**src/rtl/ss_division_sequencer_if.sv**
```systemverilog
// Job/result handshake bundle for the stochastic divider sequencer.
// master: job issuer; slave: sequencer.
interface ss_division_sequencer_if #(
  parameter int LOG2_LEN = 8
);
  logic                start_valid;
  logic                start_ready;
  logic [7:0]          x_val;
  logic [7:0]          y_val;
  logic                res_valid;
  logic                res_ready;
  logic [LOG2_LEN+1:0] res_sum;
  logic [7:0]          res_quot;
  logic                res_div0;

  modport master (
    output start_valid, x_val, y_val, res_ready,
    input  start_ready, res_valid, res_sum, res_quot, res_div0
  );

  modport slave (
    input  start_valid, x_val, y_val, res_ready,
    output start_ready, res_valid, res_sum, res_quot, res_div0
  );
endinterface

```
**src/rtl/ss_division_sequencer.sv**
```systemverilog
// Sequences one stochastic-symbol division job: clear, warm-up, measure.
// Ports: clk, rst (async low), bus (job/result), rand_x/y, x_ss/y_ss, div_rst, z_ss.
module ss_division_sequencer #(
  parameter int WARMUP   = 64,
  parameter int LOG2_LEN = 8
) (
  input  logic        clk,
  input  logic        rst,
  ss_division_sequencer_if.slave bus,
  input  logic [15:0] rand_x,
  input  logic [15:0] rand_y,
  output logic [1:0]  x_ss,
  output logic [1:0]  y_ss,
  output logic        div_rst,
  input  logic [1:0]  z_ss
);

  localparam int AW = LOG2_LEN + 2;
  localparam logic [15:0] WARM_LD =
    16'((WARMUP == 0) ? 0 : WARMUP - 1);
  localparam logic [15:0] MEAS_LD =
    16'((1 << LOG2_LEN) - 1);

  typedef enum logic [2:0] {
    IDLE, CLEAR, WARM, MEAS, DONE
  } state_t;

  state_t        state;
  logic [15:0]   cnt;
  logic [AW-1:0] acc;
  logic [AW-1:0] acc_nxt;
  logic [AW-1:0] shr;
  logic [7:0]    quot_sat;
  logic [7:0]    x_q;
  logic [7:0]    y_q;
  logic          strm;

  function automatic logic [1:0] enc(
    input logic [15:0] r,
    input logic [7:0]  p
  );
    return {1'b0, r[7:0] < p} + {1'b0, r[15:8] < p};
  endfunction

  assign strm = (state == WARM) || (state == MEAS);
  assign x_ss = strm ? enc(rand_x, x_q) : 2'd0;
  assign y_ss = strm ? enc(rand_y, y_q) : 2'd0;

  assign acc_nxt = acc + {{LOG2_LEN{1'b0}}, z_ss};
  // Window sum can reach exactly 2^(LOG2_LEN+1), i.e. 256 after shift.
  assign shr = acc_nxt >> (LOG2_LEN - 7);
  assign quot_sat = (shr > AW'(255)) ? 8'hff : shr[7:0];

  always_ff @(posedge clk or negedge rst) begin
    if (!rst) begin
      state           <= IDLE;
      cnt             <= '0;
      acc             <= '0;
      x_q             <= '0;
      y_q             <= '0;
      div_rst         <= 1'b1;
      bus.start_ready <= 1'b1;
      bus.res_valid   <= 1'b0;
      bus.res_sum     <= '0;
      bus.res_quot    <= '0;
      bus.res_div0    <= 1'b0;
    end else begin
      unique case (state)
        IDLE: begin
          if (bus.start_valid) begin
            x_q             <= bus.x_val;
            y_q             <= bus.y_val;
            bus.start_ready <= 1'b0;
            if (bus.y_val == 8'd0) begin
              state         <= DONE;
              bus.res_valid <= 1'b1;
              bus.res_sum   <= '0;
              bus.res_quot  <= 8'hff;
              bus.res_div0  <= 1'b1;
            end else begin
              state   <= CLEAR;
              div_rst <= 1'b0;
            end
          end
        end
        CLEAR: begin
          div_rst <= 1'b1;
          acc     <= '0;
          if (WARMUP == 0) begin
            state <= MEAS;
            cnt   <= MEAS_LD;
          end else begin
            state <= WARM;
            cnt   <= WARM_LD;
          end
        end
        WARM: begin
          if (cnt == 16'd0) begin
            state <= MEAS;
            cnt   <= MEAS_LD;
          end else begin
            cnt <= cnt - 16'd1;
          end
        end
        MEAS: begin
          acc <= acc_nxt;
          if (cnt == 16'd0) begin
            state         <= DONE;
            bus.res_valid <= 1'b1;
            bus.res_sum   <= acc_nxt;
            bus.res_quot  <= quot_sat;
            bus.res_div0  <= 1'b0;
          end else begin
            cnt <= cnt - 16'd1;
          end
        end
        DONE: begin
          if (bus.res_ready) begin
            state           <= IDLE;
            bus.res_valid   <= 1'b0;
            bus.start_ready <= 1'b1;
          end
        end
        default: state <= IDLE;
      endcase
    end
  end

endmodule

```
**src/flat_wrapper.sv**
```systemverilog
// flat-port wrapper written by rule: the top's interface ports become plain ports
module ss_division_sequencer_flat 
#(
  parameter int WARMUP   = 64,
  parameter int LOG2_LEN = 8
)
  (clk, rst, rand_x, rand_y, x_ss, y_ss, div_rst, z_ss, bus_start_valid, bus_x_val, bus_y_val, bus_res_ready, bus_start_ready, bus_res_valid, bus_res_sum, bus_res_quot, bus_res_div0);
  ss_division_sequencer_if #(.LOG2_LEN(LOG2_LEN)) bus_i ();
  input  logic clk;
  input  logic rst;
  input  logic [15:0] rand_x;
  input  logic [15:0] rand_y;
  output logic [1:0] x_ss;
  output logic [1:0] y_ss;
  output logic div_rst;
  input  logic [1:0] z_ss;
  input wire logic [$bits(bus_i.start_valid)-1:0] bus_start_valid;
  input wire logic [$bits(bus_i.x_val)-1:0] bus_x_val;
  input wire logic [$bits(bus_i.y_val)-1:0] bus_y_val;
  input wire logic [$bits(bus_i.res_ready)-1:0] bus_res_ready;
  output wire logic [$bits(bus_i.start_ready)-1:0] bus_start_ready;
  output wire logic [$bits(bus_i.res_valid)-1:0] bus_res_valid;
  output wire logic [$bits(bus_i.res_sum)-1:0] bus_res_sum;
  output wire logic [$bits(bus_i.res_quot)-1:0] bus_res_quot;
  output wire logic [$bits(bus_i.res_div0)-1:0] bus_res_div0;
  assign bus_i.start_valid = bus_start_valid;
  assign bus_i.x_val = bus_x_val;
  assign bus_i.y_val = bus_y_val;
  assign bus_i.res_ready = bus_res_ready;
  assign bus_start_ready = bus_i.start_ready;
  assign bus_res_valid = bus_i.res_valid;
  assign bus_res_sum = bus_i.res_sum;
  assign bus_res_quot = bus_i.res_quot;
  assign bus_res_div0 = bus_i.res_div0;
  ss_division_sequencer #(.WARMUP(WARMUP), .LOG2_LEN(LOG2_LEN)) u_core (.clk(clk), .rst(rst), .bus(bus_i), .rand_x(rand_x), .rand_y(rand_y), .x_ss(x_ss), .y_ss(y_ss), .div_rst(div_rst), .z_ss(z_ss));
endmodule
```
**config.mk**
```make
export PLATFORM = asap7
export DESIGN_NAME = ss_division_sequencer_flat
export DESIGN_NICKNAME = d
export VERILOG_FILES = /design/src/rtl/ss_division_sequencer_if.sv /design/src/rtl/ss_division_sequencer.sv /design/src/flat_wrapper.sv
export SDC_FILE = /design/constraint.sdc
export NUM_CORES = 1
export LEC_CHECK = 0
export BUFFER_PORTS_ARGS = -buffer_cell BUFx2_ASAP7_75t_R
export CAP_MARGIN = 20
export CORE_ASPECT_RATIO = 0.5
export CORE_MARGIN = 2
export CORE_UTILIZATION = 55
export CORNER = BC
export CTS_BUF_LIST = BUFx4_ASAP7_75t_R BUFx8_ASAP7_75t_R BUFx16f_ASAP7_75t_R
export DETAILED_ROUTE_END_ITERATION = 16
export PLACE_DENSITY_LB_ADDON = 0.1
export SYNTH_ARGS = -nofsm -noshare
export SYNTH_HDL_FRONTEND = slang
export SYNTH_SLANG_ARGS = --single-unit
```
**constraint.sdc**
```tcl
# times in ps, capacitances in fF
create_clock -name clk -period 300 [get_ports clk]
set_clock_uncertainty 5 [all_clocks]
set_input_delay 45 -clock clk [delete_from_list [all_inputs] [get_ports clk]]
set_output_delay 45 -clock clk [all_outputs]
set_load 1 [all_outputs]
```
==> results of run 1 <==
==> stage by stage <==
| stage | util, % | total power, mW | setup TNS (ps) |
|---|---|---|---|
| 3_5_place_dp | 66.30 | 1.556 | 0 |
| 5_1_grt | 68.10 | 1.849 | -5.638 |
| 3_3_place_gp | 66.30 | 1.547 | 0 |
| 6_report | 68.10 | 1.784 | 0 |
| 2_1_floorplan | - | 1.395 | 0 |
| 4_1_cts | 68.00 | 1.783 | 0 |
==> flip-flops by register name (all words and copies together) (netlist names) <==
register                flops
u_core.bus.res_div0         1
u_core.acc                 10
u_core.y_q                  8
u_core.bus.res_sum         10
u_core.bus.start_ready      1
u_core.bus.res_quot         8
u_core.bus.res_valid        1
u_core.cnt                 16
u_core.x_q                  8
u_core.state                3
u_core.div_rst              1
==> synth_stat cells, types with 2 or more instances <==
cell type,n
AND2x2,18
AND3x1,14
AND4x1,4
AND5x1,2
AO21x1,39
AO22x1,7
AO32x1,2
AOI21x1,11
AOI22x1,11
BUFx2,7
BUFx3,4
BUFx6f,4
DFFASRHQNx1,67
INVx1,36
MAJx2,6
NAND2x1,17
NOR2x1,27
OA211x2,7
OA21x2,7
OA22x2,5
OAI21x1,18
OAI22x1,6
OR2x2,11
OR3x1,11
OR4x1,6
OR5x1,2
XNOR2x2,14
XOR2x2,8
==> where the power goes <==
part	internal, mW	switching, mW
sequential	0.474	0.144
combinational	0.489	0.459
clock	0.104	0.114
==> worst reg2reg max path, stage by stage (launching register included) <==
cell and delay [ps]:
DFFASRHQNx1 47, INVx1 15, AND2x2 20, FAx1 18, OR4x1 38, OR4x1 32
OR2x2 20, XNOR2x1 17, AND3x1 37, AOI22x1 18
==> final cells by class <==
cell class,instances,area (um^2)
Clock inverter,3,0.1750
Clock buffer,11,1.268
Fill cell,559,32.05
Multi-Input combinational cell,262,28.59
Sequential cell,67,25.40
Tie cell,67,2.931
Tap cell,52,1.516
Timing Repair Buffer,91,6.882
Inverter,37,1.648
==> worst paths after layout <==
| kind | end | slack, ps | start | cells past startpoint |
|---|---|---|---|---|
| max in group asynchronous | u_core.cnt[7]$_DFFE_PN0P_ | 203 | rst | 2 |
| worst max register to register | u_core.bus.res_quot[0]$_DFFE_PN0P_ | 18 | u_core.acc[0]$_DFFE_PN0P_ | 9 |
| worst min register to register | u_core.cnt[15]$_DFFE_PN0P_ | 32 | u_core.cnt[15]$_DFFE_PN0P_ | 1 |
| worst max-delay path | y_ss[0] | 2 | u_core.y_q[7]$_DFFE_PN0P_ | 7 |
| min in group clk | u_core.x_q[3]$_DFFE_PN0P_ | 6 | bus_x_val[3] | 2 |
| worst min-delay path | u_core.x_q[2]$_DFFE_PN0P_ | 5 | rst | 1 |
==> metal layers <==
| metal | vias up | part of all wire [%] | global-route usage (%) |
|---|---|---|---|
| M7 | - | 0 | 0 |
| M5 | 0 | 3.4 | 1.888 |
| M6 | 0 | 0 | 0 |
| M3 | 252 | 43 | 12.17 |
| M1 | 1557 | - | - |
| M2 | 2250 | 42 | 16.80 |
| M4 | 49 | 11 | 2.849 |
==> cell families after synthesis <==
| kind of cell | Yosys count | share of synthesized area [%] |
|---|---|---|
| buf+inv | 52 | 5.411 |
| compound gates | 115 | 22.92 |
| xor+xnor | 23 | 6.483 |
| other cells | 1 | 0.07657 |
| simple gates | 117 | 18.91 |
| fa+ha+maj | 7 | 1.736 |
| flops | 67 | 44.46 |
==> timing repair <==
item                                    in CTS  in global routing
gates resized for setup                      0                  1
setup buffers                                3                  1
endpoints found under the setup margin       2                  2
pin swaps                                    6                  2
==> flow_metrics.env, run 1 <==
export IMPL_crit_buf_inv=1
export IMPL_dr_pass1_iters=2
export IMPL_worstPathMaxFanout=5
export IMPL_final_nets=590
export IMPL_insertedDiodeCount=0
export IMPL_max_stage_delay_ps=57
export IMPL_ant_nets=0
export IMPL_wl_m2_um=487
export IMPL_period_needed_ps=297.7
export IMPL_cts_tree="done"
export IMPL_critPathLaunchType="register"
export IMPL_cp_end_kind="output pin"
export IMPL_grt_pass1_vias=3740
export IMPL_ir_drop_uv=6017
export IMPL_place_congestion=0.5430
export IMPL_drt_iter0_drc=144
export IMPL_synthArstFlopShare_pct=100.0
export IMPL_holdWs_ps=4.617
export IMPL_synthFlopType="DFFASRHQNx1"
export IMPL_synthDistinctLibCells=39
export IMPL_hpwlAfterDp_um=909
export IMPL_crit_family="compound AO/OA/AOI/OAI gates"
export IMPL_cts_buffer_depth=2
export IMPL_pre_cts_ws_ps=18.14
export IMPL_num_vias=4108
export IMPL_grt_max_degree=41
export IMPL_cts_buffers=9
export IMPL_clkTransAtPathRegs_ps=15
export IMPL_clock_latency_ps=46
export IMPL_relSlewSlack_pct=66.42
export IMPL_syn_area_um2=57.12
export IMPL_dp_cells=572
export IMPL_required_ps=250
export IMPL_grt_pass1_wl_mm=1.839
export IMPL_yosysSeqAreaShare_pct=44.46
export IMPL_status="finished, final reports clean"
export IMPL_wl_per_cell_um=1.966
export IMPL_p_leak_nw=34.13
export IMPL_hold_path_class="in -> async"
export IMPL_routed_wl_mm=1.160
export IMPL_setup_slack_ps=2.317
export IMPL_grt_use_total_pct=6.877
export IMPL_clock_fmax_ghz=3.359
export IMPL_start_util_pct=56.86
export IMPL_p_per_area_mw_per_mm2=26080
export IMPL_die_h_um=11.21
export IMPL_setup_viol=0
export IMPL_die_area_um2=206.3
export IMPL_ys_warn_count=1
export IMPL_clock_root_buffer="BUFx4"
export IMPL_critPathSlowestCell="DFFASRHQNx1"
export IMPL_maxSlewViolCount=0
export IMPL_crit_chain="XOR2x2 > OA211x2 > OA211x2 > AOI211x1 > XOR2x2 > AND2x2 > BUFx3"
export IMPL_synth_largest_area_cell="DFFASRHQNx1"
export IMPL_grt_ovfl_total=0
export IMPL_wl_m4_um=128
export IMPL_finalHoldViolations=0
export IMPL_synth_ff_latch_count=67
export IMPL_timing_final_crit_share_pct=99.23
export IMPL_stdcell_area_um2=68.41
export IMPL_htreeDepth=3
export IMPL_hold_buffers=0
export IMPL_die_w_um=18.41
export IMPL_clock_sinks=67
export IMPL_final_cell_mix="BUFx2, DFFASRHQNx1, TIEHIx1"
export IMPL_path_class="reg -> out"
export IMPL_drive_gt1_share_pct=34.57
export IMPL_io_pins=80
export IMPL_rows=26
export IMPL_finalNonFillerCells=590
export IMPL_synthToLayoutAreaGrowth_pct=19.76
export IMPL_placed_cell_area_um2=66.60
export IMPL_route_m3_wl_um=504
export IMPL_tightest_slew_ps=107.5
export IMPL_synth_cells=382
export IMPL_drc=0
export IMPL_synth_top_area_share_pct=44.46
export IMPL_rsz0062_at_grt="true"
export IMPL_ys_top_cells_by_area="DFFASRHQNx1, AO21x1, NOR2x1, XNOR2x2, OAI21x1"
export IMPL_layout_commonest_cell="BUFx2"
export IMPL_port_buffers=79
export IMPL_arrival_ps=248
export IMPL_via_per_inst=6.963
export IMPL_max_cap_violations=0
export IMPL_postSynthAreaPerCell_um2=0.1495
export IMPL_coreArea_um2=100.5
Power figures use the tool's default switching activity.
==> run 2: changes to the inputs <==
- ABC_AREA: unset -> 1
- CORE_ASPECT_RATIO: 0.5 -> 0.75
- CTS_BUF_LIST: BUFx4_ASAP7_75t_R BUFx8_ASAP7_75t_R BUFx16f_ASAP7_75t_R -> unset
==> flow_metrics.env, run 2 <==
export IMPL_status="finished, final reports clean"
export IMPL_arrival_ps=226
export IMPL_synthFlopType="DFFASRHQNx1"
export IMPL_r2r_slack_ps=28
export IMPL_netlist_top_cells_count="NAND2x1, INVx1, DFFASRHQNx1"
export IMPL_post_cts_setup_buffers=0
export IMPL_hold_start="bus_x_val[2]"
export IMPL_yosysMostFrequentCell="NAND2x1"
export IMPL_start_util_pct=57.70
export IMPL_synth_cells=502
export IMPL_grt_pass1_wl_mm=2.163
export IMPL_synth_largest_area_cell="DFFASRHQNx1"
export IMPL_ir_drop_uv=7031
export IMPL_cts_buffer_depth=2
export IMPL_io_pins=80
export IMPL_synth_top_area_share_pct=37.79
export IMPL_maxSlewViolCount=0
export IMPL_syn_area_um2=67.21
export IMPL_required_ps=250
export IMPL_cts_tree="done"
export IMPL_place_congestion=0.5753
export IMPL_insertedDiodeCount=0
export IMPL_seqCellArea_um2=25.40
export IMPL_clock_latency_ps=47
export IMPL_wl_per_cell_um=1.847
export IMPL_path_class="reg -> out"
export IMPL_grt_pass1_vias=4503
export IMPL_hold_end="u_core.x_q[2]$_DFFE_PN0P_"
export IMPL_fill_cells=656
export IMPL_ant_nets=0
export IMPL_die_area_um2=227.5
export IMPL_relSlewSlack_pct=46.82
export IMPL_rr_endpoint="u_core.bus.res_sum[9]$_DFFE_PN0P_"
export IMPL_die_w_um=16.76
export IMPL_final_setup_tns_ps=0
export IMPL_num_vias=4742
export IMPL_max_cap_violations=0
export IMPL_drc=0
export IMPL_grt_ovfl_total=0
export IMPL_p_per_area_mw_per_mm2=23870
export IMPL_clock_root_buffer="BUFx4"
export IMPL_rr_startpoint="u_core.cnt[0]$_DFFE_PN0P_"
export IMPL_p_leak_nw=42.63
export IMPL_htreeDepth=3
export IMPL_top_regs="u_core.cnt x16, u_core.acc x10, u_core.bus.res_sum x10"
export IMPL_tightest_slew_ps=170.2
export IMPL_holdWs_ps=5.770
export IMPL_period_needed_ps=276.2
export IMPL_hold_path_class="in -> reg"
export IMPL_port_buffers=79
export IMPL_synth_ff_latch_count=67
export IMPL_worstPathMaxFanout=3
export IMPL_cts_buffers=9
export IMPL_routed_wl_mm=1.343
export IMPL_ys_warn_count=1
export IMPL_largest_register_ffs=16
export IMPL_coreArea_um2=116.5
export IMPL_final_nets=709
export IMPL_multi_input_area_um2=37.34
export IMPL_cp_end_kind="output pin"
export IMPL_postSynthAreaPerCell_um2=0.1339
export IMPL_dr_pass1_iters=4
export IMPL_whs_path_depth=2
export IMPL_grt_use_total_pct=7.259
export IMPL_synthArstFlopShare_pct=100.0
export IMPL_ctsResizeCount=0
export IMPL_hpwlAfterDp_mm=1.067
export IMPL_setup_viol=0
export IMPL_synthToLayoutAreaGrowth_pct=17.98
export IMPL_layout_commonest_cell="BUFx2"
export IMPL_grt_max_degree=47
export IMPL_clkTransAtPathRegs_ps=18
export IMPL_yosysSeqAreaShare_pct=37.79
export IMPL_final_cell_mix="BUFx2, NAND2x1, INVx1"
export IMPL_clock_sinks=67
export IMPL_rows=34
export IMPL_drive_gt1_share_pct=31.41
export IMPL_worstRegToRegCells=9
export IMPL_clock_fmax_ghz=3.620
export IMPL_rsz0062_at_grt="false"
export IMPL_ys_top_cells_by_area="DFFASRHQNx1, NAND2x1, NOR2x1, OAI21x1, INVx1"
export IMPL_synthDistinctLibCells=33
export IMPL_hold_buffers=0
export IMPL_timing_final_crit_share_pct=92.08
export IMPL_critPathLaunchType="register"
export IMPL_drt_iter0_drc=115
export IMPL_finalHoldViolations=0
export IMPL_die_h_um=13.57
export IMPL_top_register="u_core.cnt"
export IMPL_via_per_inst=6.523
==> run 2: cell types whose count changed after synthesis, sizes merged, moves of 6 or more <==
cell	delta
OA211	-6
AOI22	-9
INV	+38
NOR2	+32
AND2	-6
OAI21	+21
AO21	-17
MAJ	+6
OA21	+13
AO22	-7
NAND2	+75
AOI21	+10
OR3	-12
==> run 2: cell type report <==
type	instances	area share [%]
multi-input combinational	348	47.09
sequential	67	32.03
timing repair buffer	86	8.108
inverter	75	4.229
tie	67	3.696
tap	68	2.500
clock buffer	12	1.894
clock inverter	4	0.4596
==> run 2: worst max path at each step <==
stage,endpoint,startpoint,cells past startpoint,slack [ps]
floorplan,u_core.bus.res_quot[0]$_DFFE_PN0P_,z_ss[0],11,47
global placement,u_core.bus.res_quot[2]$_DFFE_PN0P_,z_ss[0],12,27
detailed placement,u_core.bus.res_quot[1]$_DFFE_PN0P_,z_ss[0],12,21
CTS,y_ss[0],u_core.y_q[7]$_DFFE_PN0P_,9,22
global route,y_ss[0],u_core.y_q[7]$_DFFE_PN0P_,9,13
finish,y_ss[0],u_core.y_q[7]$_DFFE_PN0P_,9,24
==> run 2: cells by family (layout without fill, tap and decap cells) <==
family / Yosys count / after routing / share of synthesized area (%)
buf+inv: 86 / 177 / 6.594
fa+ha+maj: 13 / 13 / 2.646
simple gates: 203 / 203 / 29.67
xor+xnor: 23 / 23 / 5.488
other cells: 1 / 67 / 0.06508
flops: 67 / 67 / 37.79
compound gates: 109 / 109 / 17.74
==> run 2: layer usage <==
layer	global-route usage [%]	vias to the layer above	wire length [um]
M6	0	0	0
M7	0	-	0
M1	-	1826	-
M5	1.997	0	48
M4	2.194	41	138
M2	17.71	2618	562
M3	13.58	257	594
==> run 2: critical path, stage by stage, from the launching register on <==
cell	delay (ps)
DFFASRHQNx1	51
INVx1	17
NAND2x1	15
AND4x1	28
NAND2x1	13
NOR2x1	11
NOR2x1	11
NOR2x1	10
NOR2x1	9
BUFx2	14
==> run 2: stage by stage <==
| step | area (um^2) | utilization, % | setup WS, ps | power (mW) | std cells |
|---|---|---|---|---|---|
| after floorplan | 70.10 | - | 47.07 | 1.480 | 568 |
| after global placement | 77.43 | 66.47 | 26.58 | 1.622 | 711 |
| after detailed placement | 77.43 | 66.47 | 21.03 | 1.636 | 711 |
| after CTS | 79.30 | 68.07 | 21.60 | 1.900 | 727 |
| after global routing | 79.30 | 68.07 | 12.70 | 1.969 | 727 |
| final | 79.30 | 68.07 | 23.76 | 1.893 | 727 |
==> run 2: power by group <==
group / switching (mW) / leakage [nW] / internal [mW] / total [mW]
Sequential: 0.115 / 7.43 / 0.427 / 0.543
Clock: 0.133 / 1.49 / 0.133 / 0.266
Combinational: 0.632 / 33.7 / 0.452 / 1.08
==> run 3: changes to the inputs <==
- CORE_UTILIZATION: 55 -> 53
- SETUP_SLACK_MARGIN: unset -> 10.0
- clock period: 300 -> 240 ps (I/O delays scaled with it)
==> flow_metrics.env, run 3 (same netlist as run 2, synthesis figures left out) <==
export IMPL_via_per_inst=6.353
export IMPL_dp_cells=733
export IMPL_hpwlAfterDp_mm=1.099
export IMPL_p_leak_nw=49.58
export IMPL_largest_register_ffs=16
export IMPL_cts_tree="done"
export IMPL_drt_iter0_drc=95
export IMPL_cp_end_kind="output pin"
export IMPL_arrival_ps=217
export IMPL_relSlewSlack_pct=63.75
export IMPL_required_ps=199
export IMPL_rows=35
export IMPL_drive_gt1_share_pct=38.40
export IMPL_hold_path_class="in -> reg"
export IMPL_grt_max_degree=33
export IMPL_max_cap_violations=0
export IMPL_ir_drop_uv=10490
export IMPL_finalNonFillerCells=794
export IMPL_final_cell_mix="BUFx2, NAND2x1, INVx1"
export IMPL_cts_buffers=9
export IMPL_cts_buffer_depth=2
export IMPL_coreArea_um2=122.0
export IMPL_tightest_slew_ps=116.0
export IMPL_p_per_area_mw_per_mm2=30030
export IMPL_top_register="u_core.cnt"
export IMPL_worstPathMaxFanout=4
export IMPL_failed_checks="setup timing"
export IMPL_top_regs="u_core.cnt x16, u_core.acc x10, u_core.bus.res_sum x10"
export IMPL_grt_pass1_vias=4695
export IMPL_grt_use_total_pct=7.324
export IMPL_drc=0
export IMPL_critPathLaunchType="register"
export IMPL_status="complete, but fails checks"
export IMPL_synthToLayoutAreaGrowth_pct=27.79
export IMPL_p_total_mw=2.579
export IMPL_timing_final_crit_share_pct=107.6
export IMPL_holdWs_ps=6.550
export IMPL_htreeDepth=3
export IMPL_dr_pass1_iters=3
export IMPL_grt_ovfl_total=0
export IMPL_setup_slack_ps=-18.20
export IMPL_grt_pass1_wl_mm=2.250
export IMPL_port_buffers=79
export IMPL_maxSlewViolCount=0
export IMPL_start_util_pct=55.11
export IMPL_layout_commonest_cell="BUFx2"
export IMPL_die_w_um=17.00
export IMPL_clock_fmax_ghz=3.873
export IMPL_wl_per_cell_um=1.796
export IMPL_ant_nets=0
export IMPL_period_needed_ps=258.2
export IMPL_io_pins=80
export IMPL_die_area_um2=233.8
export IMPL_utilization_pct=70.42
export IMPL_die_h_um=13.75
export IMPL_finalHoldViolations=0
export IMPL_clock_latency_ps=46
export IMPL_clkTransAtPathRegs_ps=16
export IMPL_path_class="reg -> out"
export IMPL_num_vias=5044
export IMPL_place_congestion=0.5582
export IMPL_routed_wl_mm=1.426
export IMPL_insertedDiodeCount=0
export IMPL_final_nets=777
export IMPL_clock_sinks=67
export IMPL_rsz0062_at_grt="true"
export IMPL_setup_viol=4
export IMPL_clock_root_buffer="BUFx4"
-- run 3: cell count changes in the layout (fill, tap and decap cells not counted), moves of 2 or more --
cell	before	now
BUFx6f	1	9
BUFx3	6	59
NOR2x1	55	53
BUFx2	79	86
NOR2x2	4	6
INVx5	2	0
-- run 3: what timing repair did --
item / 4_1_cts / 5_1_grt
hold buffers: 10 / 1
pin swaps: 17 / 17
resized for setup: 9 / 1
endpoints found under the hold margin: 10 / 2
setup buffers: 26 / 11
endpoints found under the setup margin: 25 / 26
-- run 3: cell type report --
type / count / area, um^2
well taps: 70 / 2.041
tie cells: 67 / 2.931
inverters: 75 / 3.368
flip-flops and latches: 67 / 25.40
fillers: 657 / 36.07
multi-input cells: 348 / 37.76
clock inverters: 1 / 0.08748
repair buffers: 154 / 12.74
clock buffers: 12 / 1.560
-- run 3: worst paths after layout --
| check | start | to | slack, ps | cells past startpoint |
|---|---|---|---|---|
| setup / recovery | u_core.y_q[6]$_DFFE_PN0P_ | y_ss[0] | -18 | 9 |
| hold / removal | bus_x_val[7] | u_core.x_q[7]$_DFFE_PN0P_ | 7 | 3 |
| setup reg to reg | u_core.acc[0]$_DFFE_PN0P_ | u_core.bus.res_sum[7]$_DFFE_PN0P_ | 8 | 11 |
| hold reg to reg | u_core.bus.res_sum[1]$_DFFE_PN0P_ | u_core.bus.res_sum[1]$_DFFE_PN0P_ | 34 | 1 |
| max in group asynchronous | rst | u_core.cnt[13]$_DFFE_PN0P_ | 149 | 3 |
| min in group asynchronous | rst | u_core.y_q[6]$_DFFE_PN0P_ | 9 | 2 |
-- run 3: report_power, final --
group          switching (mW)  total (mW)  leakage [nW]  internal, mW
sequential              0.106       0.641          7.43         0.534
combinational           0.881        1.63          40.8         0.746
clock                   0.145       0.311          1.36         0.166
total                    1.13        2.58          49.6          1.45
-- run 3: per-stage QoR --
step,instance area [um^2],TNS (ps),setup slack [ps]
floorplan,70.16,-8.578,-0.9546
global placement,79.53,-21.34,-3.491
detailed placement,79.53,-62.58,-7.857
CTS,84.68,-60.29,-20.37
global route,85.89,-91.04,-29.98
finish,85.89,-52.50,-18.20
-- run 3: worst max-delay path: stages, from the launching register on --
cell and delay (ps):
DFFASRHQNx1 52, XNOR2x2 30, NOR2x1 9, AND3x1 20, NAND2x1 8, NAND2x1 10
BUFx3 14, OAI21x1 7, NOR2x1 8, BUFx3 13
-- run 3: per-layer routing --
metal / track usage, % / wire, um / vias to the layer above
M5: 2.075 / 48 / 0
M4: 2.418 / 146 / 44
M1: - / - / 1958
M2: 18.03 / 589 / 2783
M7: 0 / 0 / -
M3: 13.47 / 641 / 259
M6: 0 / 0 / 0
